===== src/rtl/cdb_arbiter.sv =====
// Round-robin arbiter and registered broadcast stage for the Common Data Bus.
// Grant is combinational; the granted slice is captured into the CDB register on the next edge.

`ifndef ROB_ID_WIDTH
`define ROB_ID_WIDTH 4
`endif

module cdb_arbiter #(
    parameter int NUM_SRC = 3,
    parameter int ROB_W   = `ROB_ID_WIDTH,
    parameter int DATA_W  = 32
) (
    input  logic                      clk,
    input  logic                      rst,
    input  logic                      flush_i,
    input  logic [NUM_SRC-1:0]        req_valid_i,
    input  logic [NUM_SRC*ROB_W-1:0]  req_rob_id_i,
    input  logic [NUM_SRC*DATA_W-1:0] req_value_i,
    input  logic [NUM_SRC*DATA_W-1:0] req_target_i,
    input  logic [NUM_SRC-1:0]        req_taken_i,
    output logic [NUM_SRC-1:0]        grant_o,
    output logic                      cdb_valid_o,
    output logic [ROB_W-1:0]          cdb_rob_id_o,
    output logic [DATA_W-1:0]         cdb_value_o,
    output logic [DATA_W-1:0]         cdb_target_o,
    output logic                      cdb_taken_o,
    output logic [1:0]                cdb_src_o
);

    localparam int SRC_W = 2;

    logic [SRC_W-1:0]   r_ptr;
    logic               r_cdb_valid;
    logic [ROB_W-1:0]   r_cdb_rob_id;
    logic [DATA_W-1:0]  r_cdb_value;
    logic [DATA_W-1:0]  r_cdb_target;
    logic               r_cdb_taken;
    logic [SRC_W-1:0]   r_cdb_src;

    logic               w_any;
    logic [SRC_W-1:0]   w_gnt_idx;
    logic [NUM_SRC-1:0] w_grant;
    logic [SRC_W-1:0]   w_ptr_nxt;
    logic [ROB_W-1:0]   w_sel_rob_id;
    logic [DATA_W-1:0]  w_sel_value;
    logic [DATA_W-1:0]  w_sel_target;
    logic               w_sel_taken;

    // Pick the valid source with the smallest rotated distance from the pointer.
    always_comb begin : arbitrate
        int best_d;
        int d;
        best_d    = NUM_SRC;
        d         = 0;
        w_gnt_idx = '0;
        w_any     = 1'b0;
        for (int j = 0; j < NUM_SRC; j++) begin
            d = j - int'(r_ptr);
            if (d < 0) begin
                d = d + NUM_SRC;
            end
            if (req_valid_i[j] && (d < best_d)) begin
                best_d    = d;
                w_gnt_idx = SRC_W'(j);
                w_any     = 1'b1;
            end
        end
        if (flush_i || !rst) begin
            w_any = 1'b0;
        end
    end

    always_comb begin
        w_grant = '0;
        for (int j = 0; j < NUM_SRC; j++) begin
            w_grant[j] = w_any && (w_gnt_idx == SRC_W'(j));
        end
    end

    // Only the granted slice reaches the register, so X on idle slices stays out.
    always_comb begin
        w_sel_rob_id = '0;
        w_sel_value  = '0;
        w_sel_target = '0;
        w_sel_taken  = 1'b0;
        for (int j = 0; j < NUM_SRC; j++) begin
            if (w_grant[j]) begin
                w_sel_rob_id = req_rob_id_i[j*ROB_W +: ROB_W];
                w_sel_value  = req_value_i[j*DATA_W +: DATA_W];
                w_sel_target = req_target_i[j*DATA_W +: DATA_W];
                w_sel_taken  = req_taken_i[j];
            end
        end
    end

    always_comb begin
        if (w_gnt_idx == SRC_W'(NUM_SRC - 1)) begin
            w_ptr_nxt = '0;
        end else begin
            w_ptr_nxt = w_gnt_idx + SRC_W'(1);
        end
    end

    always_ff @(posedge clk or negedge rst) begin
        if (!rst) begin
            r_ptr        <= '0;
            r_cdb_valid  <= 1'b0;
            r_cdb_rob_id <= '0;
            r_cdb_value  <= '0;
            r_cdb_target <= '0;
            r_cdb_taken  <= 1'b0;
            r_cdb_src    <= '0;
        end else if (w_any) begin
            r_ptr        <= w_ptr_nxt;
            r_cdb_valid  <= 1'b1;
            r_cdb_rob_id <= w_sel_rob_id;
            r_cdb_value  <= w_sel_value;
            r_cdb_target <= w_sel_target;
            r_cdb_taken  <= w_sel_taken;
            r_cdb_src    <= w_gnt_idx;
        end else begin
            r_cdb_valid  <= 1'b0;
        end
    end

    assign grant_o      = w_grant;
    assign cdb_valid_o  = r_cdb_valid;
    assign cdb_rob_id_o = r_cdb_rob_id;
    assign cdb_value_o  = r_cdb_value;
    assign cdb_target_o = r_cdb_target;
    assign cdb_taken_o  = r_cdb_taken;
    assign cdb_src_o    = r_cdb_src;

endmodule

===== config.mk =====
export PLATFORM = ihp-sg13g2
export DESIGN_NAME = cdb_arbiter
export DESIGN_NICKNAME = d
export VERILOG_FILES = /design/src/rtl/cdb_arbiter.sv
export SDC_FILE = /design/constraint.sdc
export NUM_CORES = 1
export LEC_CHECK = 0
export BUFFER_PORTS_ARGS = -buffer_cell sg13g2_buf_4
export CELL_PAD_IN_SITES_DETAIL_PLACEMENT = 0
export CELL_PAD_IN_SITES_GLOBAL_PLACEMENT = 1
export CORE_ASPECT_RATIO = 1.5
export CORE_MARGIN = 22
export CORE_UTILIZATION = 33
export DETAILED_ROUTE_END_ITERATION = 8
export PLACE_DENSITY = 0.91
export SLEW_MARGIN = 5
export SYNTH_ARGS = -nofsm -noshare
export SYNTH_HDL_FRONTEND = slang
export SYNTH_SLANG_ARGS = --single-unit

===== constraint.sdc =====
create_clock -name clk -period 1.25 [get_ports clk]
set_input_delay 0 -clock clk [delete_from_list [all_inputs] [get_ports clk]]
set_output_delay 0 -clock clk [all_outputs]
set_load 0.02 [all_outputs]

==> key figures, run 1 <==
Worst setup path
  • CP Launch Type: flip-flop
  • Crit Path Max Fanout: 8
  • Critical Path Sink Type: flip-flop
  • CP peak stage delay: approximately 0.22 ns
  • Top delay family on crit path: simple AND/OR/NAND/NOR gates
  • Worst-path cell chain: nand3_1, buf_1, and4_2, buf_8, buf_16, buf_1, a22oi_1, nand3_1
  • Slowest CP cell: dfrbpq_2
  • Arrival @ worst endpoint: between 1 and 1.5 ns
  • Worst Path Required: about 1.4 ns
  • Bufs and invs on worst path: 4
  • Setup CP Type: flip-flop to flip-flop

Logic synthesis
  • Ys Warns: 1
  • Sequential fraction of the synthesis area: 0.4911
  • Post-synth top area cell: dfrbpq_1
  • Post-Syn Area: around 0.0073 mm²
  • Synth cell types: 26
  • Synthesized flop and latch total: 73
  • Post-Synthesis Cells: 444
  • Synth area leaders: dfrbpq_1, a22oi_1, mux2_1
  • Share of the synthesized area in the top cell type: 0.4911
  • Syn Area/Cell: roughly 16 µm²
  • Synth Net Count: 657

Timing
  • Final setup viols: 4
  • Maximum operating frequency: around 0.78 GHz
  • Setup TNS: -0.06806 ns
  • Count of pins over their slew limit: 0
  • Measured slew at the worst slew-check pin: about 0.26 ns
  • Final period util: 1.024
  • Setup WS post-layout: -0.02962 ns
  • Hold Vio Cnt, Final: 1
  • Final hold slack: -0.009832 ns
  • RSZ-0062 raised after global routing: true
  • Crit path time final: 1.280 ns
  • Worst slew margin: 0.8967
  • Pins over their fanout limit: 1
  • Final Skew: 0.005403 ns

Clock tree
  • TritonCTS Buffers: 17
  • Clock sinks: 73
  • Deepest clock path buffer count: 2
  • Root Driver: buf_8
  • CTS tree: built
  • Clock Latency Late Sink: 0.29 ns
  • H-tree levels: 4
  • Clock transition at the registers of the reported paths: about 0.030 ns

Finish
  • Area Overhead vs Synth: 115.0%
  • Fraction of layout cells with a size suffix above 1: 0.3589
  • Final non-filler cell total: 978
  • Most common cell after layout, fill and taps aside: buf_4
  • Fill count: between 800 and 900
  • N_diodes: 0
  • Final Net Count: between 1000 and 1500
  • Most frequent cells in the layout: buf_4, dlygate4sd3_1, dfrbpq_1

Global routing
  • Overall Global Routing Usage: 0.1151
  • Number of global-route vias before repair: between 5000 and 6000
  • Initial antenna violation count: 0
  • Total grt overflow: 0
  • Largest net degree at the start of global routing: 17
  • First-pass GRT wire length: 45910 µm

Place
  • Post-DP HPWL: 22480 µm
  • Placed cell count: about 760
  • Port buffer count: approximately 290
  • Gpl congestion: ~0.63

Power and ir drop
  • Power Total: between 0.009 and 0.01 W
  • Leakage: between 500 and 600 nW
  • Worst VDD drop: between 0.015 and 0.02 V
  • PD cells: between 600 and 700 mW/mm²

Floorplanning
  • Tap Cells: 0
  • Die width: about 170 µm
  • Die ar.: between 0.03 and 0.04 mm²
  • Core area: about 0.021 mm²
  • FP Rows: 47
  • Ports: between 200 and 300
  • Die Height: roughly 230 µm
  • Starting Density: 0.3390

Run
  • Max-Cap Viols: 0

Hold path
  • Min-delay worst type: primary input to flip-flop

Routing
  • Routed length on Metal4: 2555 µm
  • WL per Instance: approximately 36 µm
  • Max layer used: Metal5
  • Number of routed nets with antenna violations: 0
  • Routed Metal2 length: around 18000 µm
  • Initial DRC count: 420
  • First drt pass iteration count: 5
  • Drt via density: ~6
  • DRC viols: 0
  • Total Wirelength: approximately 35000 µm
  • DR vias: around 5800
  • Metal3 routed WL: between 10000 and 15000 µm

Outcome
  • Run status: finished, violations left
  • Failing checks: negative hold slack, max-fanout violations, negative setup slack
worst min-delay path, stage by stage:
cell and delay [ns]:
buf_4 0.07, a22oi_1 0.09, nand3_1 0.06
final cells by class:
cell class / instances / area (µm²) / share of cell area
Timing Repair Buffer: 548 / 7980 / 0.5096
Sequential cell: 73 / 3580 / 0.2286
Multi-Input combinational cell: 311 / 3188 / 0.2036
Clock buffer: 17 / 749.3 / 0.04785
Inverter: 22 / 125.2 / 0.007994
Clock inverter: 7 / 38.10 / 0.002433
flip-flops by register name, indices dropped and copies added, names as in the netlist:
register,cells
cdb_valid_o,1
cdb_value_o,32
r_ptr,1
cdb_taken_o,1
cdb_src_o,2
cdb_rob_id_o,4
cdb_target_o,32
cells in the mapped netlist:
library cell and instances:
nand3_1 29, and4_1 1, nor2b_1 26, and2_2 1, nand2_1 31, buf_16 1
xnor2_1 1, buf_2 18, nand3b_1 27, nor2b_2 1, buf_1 11, a221oi_1 1
nand2b_1 2, o21ai_1 22, inv_2 1, a21oi_2 1, buf_8 4, a22oi_1 63
a21oi_1 3, inv_1 21, buf_4 4, a21o_1 4, dfrbpq_1 73, nor3_1 24
mux2_1 24, nor2_1 50
metrics by stage:
| stage | util | worst slack (ns) | cell area [µm²] |
|---|---|---|---|
| 2_1_floorplan | - | 0.1170 | 7285 |
| 3_3_place_gp | 0.5404 | 0.02435 | 11610 |
| 3_5_place_dp | 0.5404 | -0.01431 | 11610 |
| 4_1_cts | 0.6993 | 0.0005735 | 15030 |
| 5_1_grt | 0.7287 | -0.1169 | 15660 |
| 6_report | 0.7287 | -0.02962 | 15660 |
per-layer routing:
metal,GRT usage,up-vias
Metal5,0.001842,-
Metal4,0.01053,6
Metal3,0.1695,328
Metal2,0.2914,2820
Metal1,-,2693
timing repair:
action / in CTS / in global routing
setup buffers: 5 / 8
pin swaps: 2 / 25
resized for setup: 4 / 33
hold buffers: 158 / 24
hold endpoints to repair: 70 / 24
setup endpoints to repair: 8 / 58
power by group:
group | total (W) | switching, W | internal (W)
combinational | 0.00274 | 0.00118 | 0.00156
clock | 0.00277 | 0.000836 | 0.00193
sequential | 0.00406 | 0.000234 | 0.00383
kinds of logic after synthesis:
group | count (synthesis) | share of synthesized area
AND/OR/NAND/NOR | 192 | 0.2339
AO/OA/AOI/OAI | 94 | 0.1360
flip-flops | 73 | 0.4911
buffers and inverters | 60 | 0.07724
multiplexers | 24 | 0.05980
XOR/XNOR | 1 | 0.001993
path summary, 6_finish.rpt:
| kind | startpoint | end | slack (ns) | cells after the start |
|---|---|---|---|---|
| min | req_target_i[8] | cdb_target_o[8]$_DFFE_PN0P_ | -0.01 | 3 |
| max | cdb_src_o[0]$_DFFE_PN0P_ | cdb_value_o[22]$_DFFE_PN0P_ | -0.03 | 8 |
| max in group asynchronous | rst | cdb_value_o[22]$_DFFE_PN0P_ | 0.13 | 5 |
| min reg2reg | cdb_target_o[15]$_DFFE_PN0P_ | cdb_target_o[15]$_DFFE_PN0P_ | 0.30 | 2 |
| max reg2reg | cdb_src_o[0]$_DFFE_PN0P_ | cdb_value_o[22]$_DFFE_PN0P_ | -0.03 | 8 |
| min in group asynchronous | rst | cdb_target_o[28]$_DFFE_PN0P_ | 0.33 | 2 |
No activity file was read; power rests on OpenSTA's default activity.
==> run 2, diff against run 1 <==
--- a/config.mk
+++ b/config.mk
@@ -5,12 +5,13 @@
 export SDC_FILE = /design/constraint.sdc
 export NUM_CORES = 1
 export LEC_CHECK = 0
+export ABC_AREA = 1
 export BUFFER_PORTS_ARGS = -buffer_cell sg13g2_buf_4
 export CELL_PAD_IN_SITES_DETAIL_PLACEMENT = 0
 export CELL_PAD_IN_SITES_GLOBAL_PLACEMENT = 1
 export CORE_ASPECT_RATIO = 1.5
 export CORE_MARGIN = 22
-export CORE_UTILIZATION = 33
+export CORE_UTILIZATION = 34
 export DETAILED_ROUTE_END_ITERATION = 8
 export PLACE_DENSITY = 0.91
 export SLEW_MARGIN = 5
==> run 2 against run 1 <==
Against the previous run: worst setup slack improved by 0.083 ns; cell count rose by 10%; synthesized area grew 8.6%; the flow finishes with violations (max-fanout violations); critical endpoint is now cdb_rob_id_o[0]$_DFFE_PN0P_; total power increased by 1.4%; clock skew shrank 0.0021 ns; hold slack gained 0.026 ns; via count rose by 6.1%; sequential cell count did not move; critical path type unchanged; non-clock buffer count rose by 24.
==> key figures, run 2 <==
Outcome
  • Run status: finished, violations left
  • Failing checks: max-fanout violations

Finish
  • N_diodes: 0 (unchanged)
  • Fraction of layout cells with a size suffix above 1: 0.3685 (+0.009623)
  • Fill count: 929 (+14%)
  • Final Net Count: 1288 (+8.6%)
  • Final non-filler cell total: 1080 (+10%)
  • Most frequent cells in the layout: buf_4, dlygate4sd3_1, nor2b_1
  • Area Overhead vs Synth: 108.3%
  • Most common cell after layout, fill and taps aside: buf_4
  • Final instance area: 0.01648 mm² (+5.3%)

Floorplanning
  • FP Rows: 49 (+4.3%)
  • Die width: 168.6 µm (+2.0%)
  • Die Height: 230.8 µm (+2.2%)
  • Ports: 288 (unchanged)
  • Tap Cells: 0 (unchanged)
  • Starting Density: 0.3436 (+0.004639)
  • Die ar.: 0.03891 mm² (+4.2%)
  • Core area: 0.02303 mm² (+7.2%)

Routing
  • First drt pass iteration count: 4 (-1)
  • Drt via density: 5.746 (-3.9%)
  • Number of routed nets with antenna violations: 0 (unchanged)
  • WL per Instance: 33.16 µm (-7.5%)
  • DR vias: 6206 (+6.1%)
  • Total Wirelength: 35820 µm (+2.2%)
  • Initial DRC count: 397 (-5.5%)
  • DRC viols: 0 (unchanged)

Worst setup path
  • Arrival @ worst endpoint: 1.37 ns (-0.06 ns)
  • End of the worst register-to-register path: cdb_rob_id_o[0]$_DFFE_PN0P_
  • Setup CP Type: flip-flop to flip-flop
  • Crit Path Max Fanout: 7 (-1)
  • Worst Path Required: 1.42 ns (+0.02 ns)
  • R2r setup slk: 0.05 ns (+0.08 ns)
  • Worst R2R Path Depth: 13 (+5)
  • CP Launch Type: flip-flop
  • Reg-to-Reg Start: cdb_src_o[0]$_DFFE_PN0P_
  • Critical Path Sink Type: flip-flop

Hold path
  • Hold path depth: 4 (+1)
  • Min-Delay Endpoint: cdb_value_o[21]$_DFFE_PN0P_
  • Min-delay worst type: primary input to flip-flop
  • Hold_sp: req_value_i[85]

Global routing
  • Total grt overflow: 0 (unchanged)
  • Initial antenna violation count: 0 (unchanged)
  • Overall Global Routing Usage: 0.1227 (+0.007591)
  • First-pass GRT wire length: 51560 µm (+12%)
  • Number of global-route vias before repair: 6207 (+9.3%)
  • Largest net degree at the start of global routing: 17 (unchanged)

Logic synthesis
  • Post-synthesis mux area share: 0 (-0.05980)
  • Simple-gate portion of the synthesized area: 0.4017 (+0.1678)
  • Post-Syn Area: 0.007913 mm² (+8.6%)
  • Ys Warns: 1 (unchanged)
  • Synth area leaders: dfrbpq_1, nor2b_1, nand3_1
  • XOR/XNOR Fraction of Synth Area: 0 (-0.001993)
  • Top_reg_cell synth: dfrbpq_1
  • Complex-gate fraction of the synthesized area: 0.06696 (-0.06900)
  • Largest family of logic cells by synthesized area: simple AND/OR/NAND/NOR gates
  • Post-Synthesis Cells: 530 (+19%)
  • Synth cell types: 18 (-31%)
  • Sequential fraction of the synthesis area: 0.4520 (-0.03911)
  • Synth Net Count: 743 (+13%)
  • Synthesized flop and latch total: 73 (unchanged)
  • Most frequent cells after synthesis: nor2b_1, nand3_1, nand2_1, dfrbpq_1, a21oi_1
  • Syn Area/Cell: 14.93 µm² (-9.0%)
  • Count leader, synth: nor2b_1
  • Share of the synthesized area in the top cell type: 0.4520 (-0.03911)
  • Post-synth top area cell: dfrbpq_1

Place
  • Port buffer count: 287 (unchanged)
  • Pre-CTS setup slack: -0.07438 ns (-0.06007 ns)
  • Post-DP HPWL: 24690 µm (+9.8%)
  • Gpl congestion: 0.6409 (+1.2%)
  • Placed Area: 0.01229 mm² (+5.9%)
  • Placed cell count: 863 (+14%)

Timing
  • Pins over their fanout limit: 1 (unchanged)
  • RSZ-0062 raised after global routing: true
  • Final hold slack: 0.01636 ns (+0.02620 ns)
  • Maximum operating frequency: 0.8360 GHz (+7.0%)
  • Measured slew at the worst slew-check pin: 0.2605 ns (+0.001391 ns)
  • Hold Vio Cnt, Final: 0 (-1)
  • Crit path time final: 1.196 ns (-0.08341 ns)
  • Final Skew: 0.003281 ns (-0.002122 ns)
  • Final period util: 0.9570 (-0.06672)
  • Final setup viols: 0 (-4)
  • Setup WS post-layout: 0.05379 ns (+0.08341 ns)
  • Count of pins over their slew limit: 0 (unchanged)
  • Worst slew margin: 0.8961 (about the same)

Power and ir drop
  • Power Total: 0.009697 W (+1.4%)
  • Leakage: 637.1 nW (+9.1%)
  • PD cells: 588.3 mW/mm² (-3.7%)
  • Worst VDD drop: 0.01796 V (-7.9%)

Clock tree
  • H-tree levels: 4 (unchanged)
  • Deepest clock path buffer count: 2 (unchanged)
  • Clock Latency Late Sink: 0.29 ns (about the same)
  • Clock transition at the registers of the reported paths: 0.03 ns (about the same)
  • Clock sinks: 73 (unchanged)
  • TritonCTS Buffers: 17 (unchanged)
  • Root Driver: buf_8
  • CTS tree: built

Run
  • Max-Cap Viols: 0 (unchanged)
[run 2: changes by cell type in the layout (fill, tap and decap cells not counted), sizes merged, moves of 19 or more]
cell | before | now
mux2 | 24 | 0
nor2 | 50 | 0
nand3b | 27 | 0
nor2b | 27 | 139
a21oi | 4 | 54
nand3 | 29 | 87
nor3 | 24 | 0
a22oi | 63 | 0
buf | 383 | 415
o21ai | 22 | 3
nand4 | 0 | 42
nand2 | 31 | 77
[run 2: how the worst max path moves through the flow]
stage | startpoint | end | slack, ns | cells after the start
CTS | cdb_src_o[0]$_DFFE_PN0P_ | grant_o[0] | 0.003 | 11
detailed placement | cdb_src_o[0]$_DFFE_PN0P_ | cdb_value_o[15]$_DFFE_PN0P_ | -0.07 | 12
finish | cdb_src_o[0]$_DFFE_PN0P_ | cdb_rob_id_o[0]$_DFFE_PN0P_ | 0.05 | 13
global placement | rst | cdb_value_o[1]$_DFFE_PN0P_ | -0.01 | 8
floorplan | cdb_src_o[0]$_DFFE_PN0P_ | cdb_target_o[11]$_DFFE_PN0P_ | 0.11 | 13
global route | cdb_src_o[0]$_DFFE_PN0P_ | cdb_target_o[30]$_DFFE_PN0P_ | -0.03 | 12
[run 2: per-stage QoR]
step	TNS, ns	util
detailed placement	-0.8976	0.5339
global route	-0.2657	0.7159
floorplan	0	-
CTS	0	0.6974
finish	0	0.7159
global placement	-0.01898	0.5336
[run 2: critical path, cell delays in order (launching register included)]
cell	delay [ns]
dfrbpq_2	0.19
inv_2	0.04
nand2_2	0.03
nand2_2	0.06
nand2_2	0.04
nand2_2	0.07
nand2_2	0.04
nand3_1	0.13
buf_8	0.13
buf_8	0.09
buf_4	0.09
nor2b_2	0.06
a21oi_1	0.05
nand2_1	0.06
[run 2: cell type report]
class                           instances  area (µm²)  area share
Inverter                                8       94.35    0.005724
Sequential cell                        73        3578      0.2171
Multi-Input combinational cell        403        3741      0.2270
Clock inverter                          7       38.10    0.002312
Clock buffer                           17       749.3     0.04546
Timing Repair Buffer                  572        8283      0.5025
[run 2: kinds of logic (layout without fill, tap and decap cells)]
kind of cell,Yosys count,in the layout
AOI/OAI and AO/OA,58,58
DFF,73,73
and+or+nand+nor,345,345
buffers and inverters,54,604
[run 2: what timing repair did]
item	4_1_cts	5_1_grt
endpoints found under the setup margin	36	71
hold buffers	174	0
pin swaps	0	3
gates resized for setup	19	48
gates cloned	0	0
endpoints found under the hold margin	69	0
setup buffers	8	15
[run 2: power by group]
| group | switching (W) | internal (W) | total, W |
|---|---|---|---|
| combinational | 0.00120 | 0.00161 | 0.00281 |
| sequential | 0.000219 | 0.00391 | 0.00413 |
| clock | 0.000834 | 0.00193 | 0.00276 |
[run 2: layer usage]
metal   wire [µm]  global-route usage
Metal3      15060              0.1803
Metal5          0                   0
Metal4       2011            0.004480
Metal2      18750              0.3216
==> run 3, diff against run 2 <==
--- a/config.mk
+++ b/config.mk
@@ -12,9 +12,11 @@
 export CORE_ASPECT_RATIO = 1.5
 export CORE_MARGIN = 22
 export CORE_UTILIZATION = 34
+export CTS_BUF_LIST = sg13g2_buf_4 sg13g2_buf_8
 export DETAILED_ROUTE_END_ITERATION = 8
 export PLACE_DENSITY = 0.91
 export SLEW_MARGIN = 5
 export SYNTH_ARGS = -nofsm -noshare
 export SYNTH_HDL_FRONTEND = slang
 export SYNTH_SLANG_ARGS = --single-unit
+export TNS_END_PERCENT = 10
==> constraint.sdc (replaced) <==
create_clock -name clk -period 1.35 [get_ports clk]
set_input_delay 0 -clock clk [delete_from_list [all_inputs] [get_ports clk]]
set_output_delay 0 -clock clk [all_outputs]
set_load 0.02 [all_outputs]
==> run 3 against run 2 <==
Against the previous run: the flow still finishes with violations (max-fanout violations); count of clock-buffer cells in the layout is the same; first-iteration DRC count shrank 48%; sequential power shrank 7.7%; sequential cell count is the same; largest cell class unchanged; largest power group unchanged.
==> key figures, run 3 (synthesis results as in run 2) <==
Global routing
  • Total grt overflow: 0 (unchanged)
  • Number of global-route vias before repair: 5790 (-6.7%)
  • Largest net degree at the start of global routing: 17 (unchanged)
  • First-pass GRT wire length: 46470 µm (-9.9%)
  • Initial antenna violation count: 0 (unchanged)
  • Overall Global Routing Usage: 0.1094 (-0.01326)

Routing
  • Drt via density: 5.568 (-3.1%)
  • WL per Instance: 32.01 µm (-3.5%)
  • Initial DRC count: 205 (-48%)
  • Max layer used: Metal4
  • DRC viols: 0 (unchanged)
  • DR vias: 5440 (-12%)
  • Routed Metal2 length: 15890 µm (-15%)
  • Number of routed nets with antenna violations: 0 (unchanged)
  • Metal3 routed WL: 13990 µm (-7.1%)
  • First drt pass iteration count: 4 (unchanged)
  • Total Wirelength: 31270 µm (-13%)
  • Routed length on Metal4: 1391 µm (-31%)

Timing
  • Worst slew margin: 0.8981 (+0.002023)
  • Count of pins over their slew limit: 0 (unchanged)
  • Crit path time final: 1.276 ns (+0.08009 ns)
  • Setup WS post-layout: 0.07370 ns (+0.01991 ns)
  • Final setup viols: 0 (unchanged)
  • Hold Vio Cnt, Final: 0 (unchanged)
  • Maximum operating frequency: 0.7835 GHz (-6.3%)
  • Final period util: 0.9454 (-0.01156)
  • Setup TNS: 0 ns (unchanged)
  • Final Skew: 0.002439 ns (-0.0008425 ns)
  • RSZ-0062 raised after global routing: true
  • Pins over their fanout limit: 1 (unchanged)
  • Measured slew at the worst slew-check pin: 0.2554 ns (-0.005073 ns)
  • Final hold slack: 0.02560 ns (+0.009234 ns)

Place
  • Port buffer count: 287 (unchanged)
  • Gpl congestion: 0.6514 (+1.6%)
  • Pre-CTS setup slack: 0.02108 ns (+0.09546 ns)
  • Post-DP HPWL: 24570 µm (-0.49%)

Finish
  • Area Overhead vs Synth: 80.60%
  • N_diodes: 0 (unchanged)
  • Final Net Count: 1185 (-8.0%)
  • Most frequent cells in the layout: buf_4, nor2b_1, dlygate4sd3_1
  • Most common cell after layout, fill and taps aside: buf_4
  • Fraction of layout cells with a size suffix above 1: 0.3767 (+0.008145)

Worst setup path
  • CP peak stage delay: 0.20 ns (about the same)
  • CP Launch Type: flip-flop
  • Worst-path cell chain: inv_2, nand2_1, nand2_1, nand2_1, nand2_2, nand2_1, nand3_1, buf_8, buf_1, nor2b_1, a21oi_1, nand2_1
  • Slowest CP cell: dfrbpq_2
  • Reg-to-Reg Start: cdb_src_o[0]$_DFFE_PN0P_
  • End of the worst register-to-register path: cdb_value_o[23]$_DFFE_PN0P_
  • Setup CP Type: flip-flop to flip-flop
  • Most used cell, CP: nand2_1
  • Arrival @ worst endpoint: 1.38 ns (about the same)
  • Worst R2R Path Depth: 12 (-1)
  • Crit Path Max Fanout: 8 (+1)
  • Critical Path Sink Type: flip-flop
  • Worst Path Required: 1.46 ns (+0.04 ns)
  • R2r setup slk: 0.07 ns (+0.02 ns)

Floorplanning
  • Ports: 288 (unchanged)
  • Core area: 0.02303 mm² (unchanged)
  • FP Rows: 49 (unchanged)
  • Tap Cells: 0 (unchanged)
  • Die Height: 230.8 µm (unchanged)
  • Starting Density: 0.3436 (unchanged)
  • Die ar.: 0.03891 mm² (unchanged)
  • Die width: 168.6 µm (unchanged)

Hold path
  • Min-delay worst type: primary input to flip-flop
  • Hold_sp: req_value_i[24]
  • Min-Delay Endpoint: cdb_value_o[24]$_DFFE_PN0P_
  • Hold path depth: 4 (unchanged)

Clock tree
  • H-tree levels: 4 (unchanged)
  • Clock transition at the registers of the reported paths: 0.03 ns (about the same)
  • CTS tree: built
  • Setup bufs post-CTS: 0 (-8)
  • Deepest clock path buffer count: 2 (unchanged)
  • Root Driver: buf_8
  • Clock Latency Late Sink: 0.23 ns (-0.06 ns)
  • Clock sinks: 73 (unchanged)
  • TritonCTS Buffers: 17 (unchanged)

Outcome
  • Failing checks: max-fanout violations
  • Run status: finished, violations left

Run
  • Max-Cap Viols: 0 (unchanged)

Power and ir drop
  • PD cells: 538.1 mW/mm² (-8.5%)
  • Leakage: 707.0 nW (+11%)
  • Worst VDD drop: 0.01238 V (-31%)
==> run 3: worst max-delay path: cells and delay by family, from the launching register on <==
kind / cells / cell delay [ns]
AO/OA/AOI/OAI: 1 / 0.08
buffers and inverters: 3 / 0.32
AND/OR/NAND/NOR: 8 / 0.56
flip-flops: 1 / 0.20
==> run 3: per-stage QoR <==
step                      area, µm²  power (W)    util  std cells
after CTS                     14230   0.007710  0.6181        977
after global placement        12200   0.005896  0.5298        856
after detailed placement      12200   0.005951  0.5298        856
after floorplan                7913   0.004699       -        530
final                         14290   0.007690  0.6206        977
after global routing          14290   0.008007  0.6206        977
==> run 3: worst max path at each step <==
stage	from	to	slack, ns	cells after the start
global placement	cdb_src_o[0]$_DFFE_PN0P_	cdb_target_o[29]$_DFFE_PN0P_	0.09	11
global route	cdb_src_o[0]$_DFFE_PN0P_	grant_o[1]	-0.01	11
finish	cdb_src_o[0]$_DFFE_PN0P_	cdb_value_o[23]$_DFFE_PN0P_	0.07	12
CTS	cdb_src_o[0]$_DFFE_PN0P_	cdb_value_o[14]$_DFFE_PN0P_	0.004	11
detailed placement	cdb_src_o[0]$_DFFE_PN0P_	cdb_value_o[14]$_DFFE_PN0P_	0.02	11
floorplan	cdb_src_o[0]$_DFFE_PN0P_	cdb_target_o[11]$_DFFE_PN0P_	0.21	13
==> run 3: final cells by class <==
type | count | area (µm²)
clock inverter | 7 | 38.10
clock buffer | 17 | 401.0
multi-input combinational | 403 | 3709
sequential | 73 | 3578
fill | 1130 | 8736
inverter | 8 | 59.88
timing repair buffer | 469 | 6505
==> run 3: timing repair <==
action                     in CTS  in global routing
gates resized for setup         3                 16
setup endpoints to repair       2                 43
hold endpoints to repair       69                  0
hold buffers                   97                  0
gates cloned                    0                  0
==> run 3: power breakdown <==
part / switching [W] / internal (W)
registers: 0.000194 / 0.00362
logic: 0.00102 / 0.00130
clock network: 0.000628 / 0.000931
total: 0.00184 / 0.00585
==> run 3: per-layer routing <==
layer	vias to the layer above	GRT usage
Metal2	2524	0.2746
Metal5	-	0
Metal4	0	0.006547
Metal3	171	0.1684
Metal1	2745	-
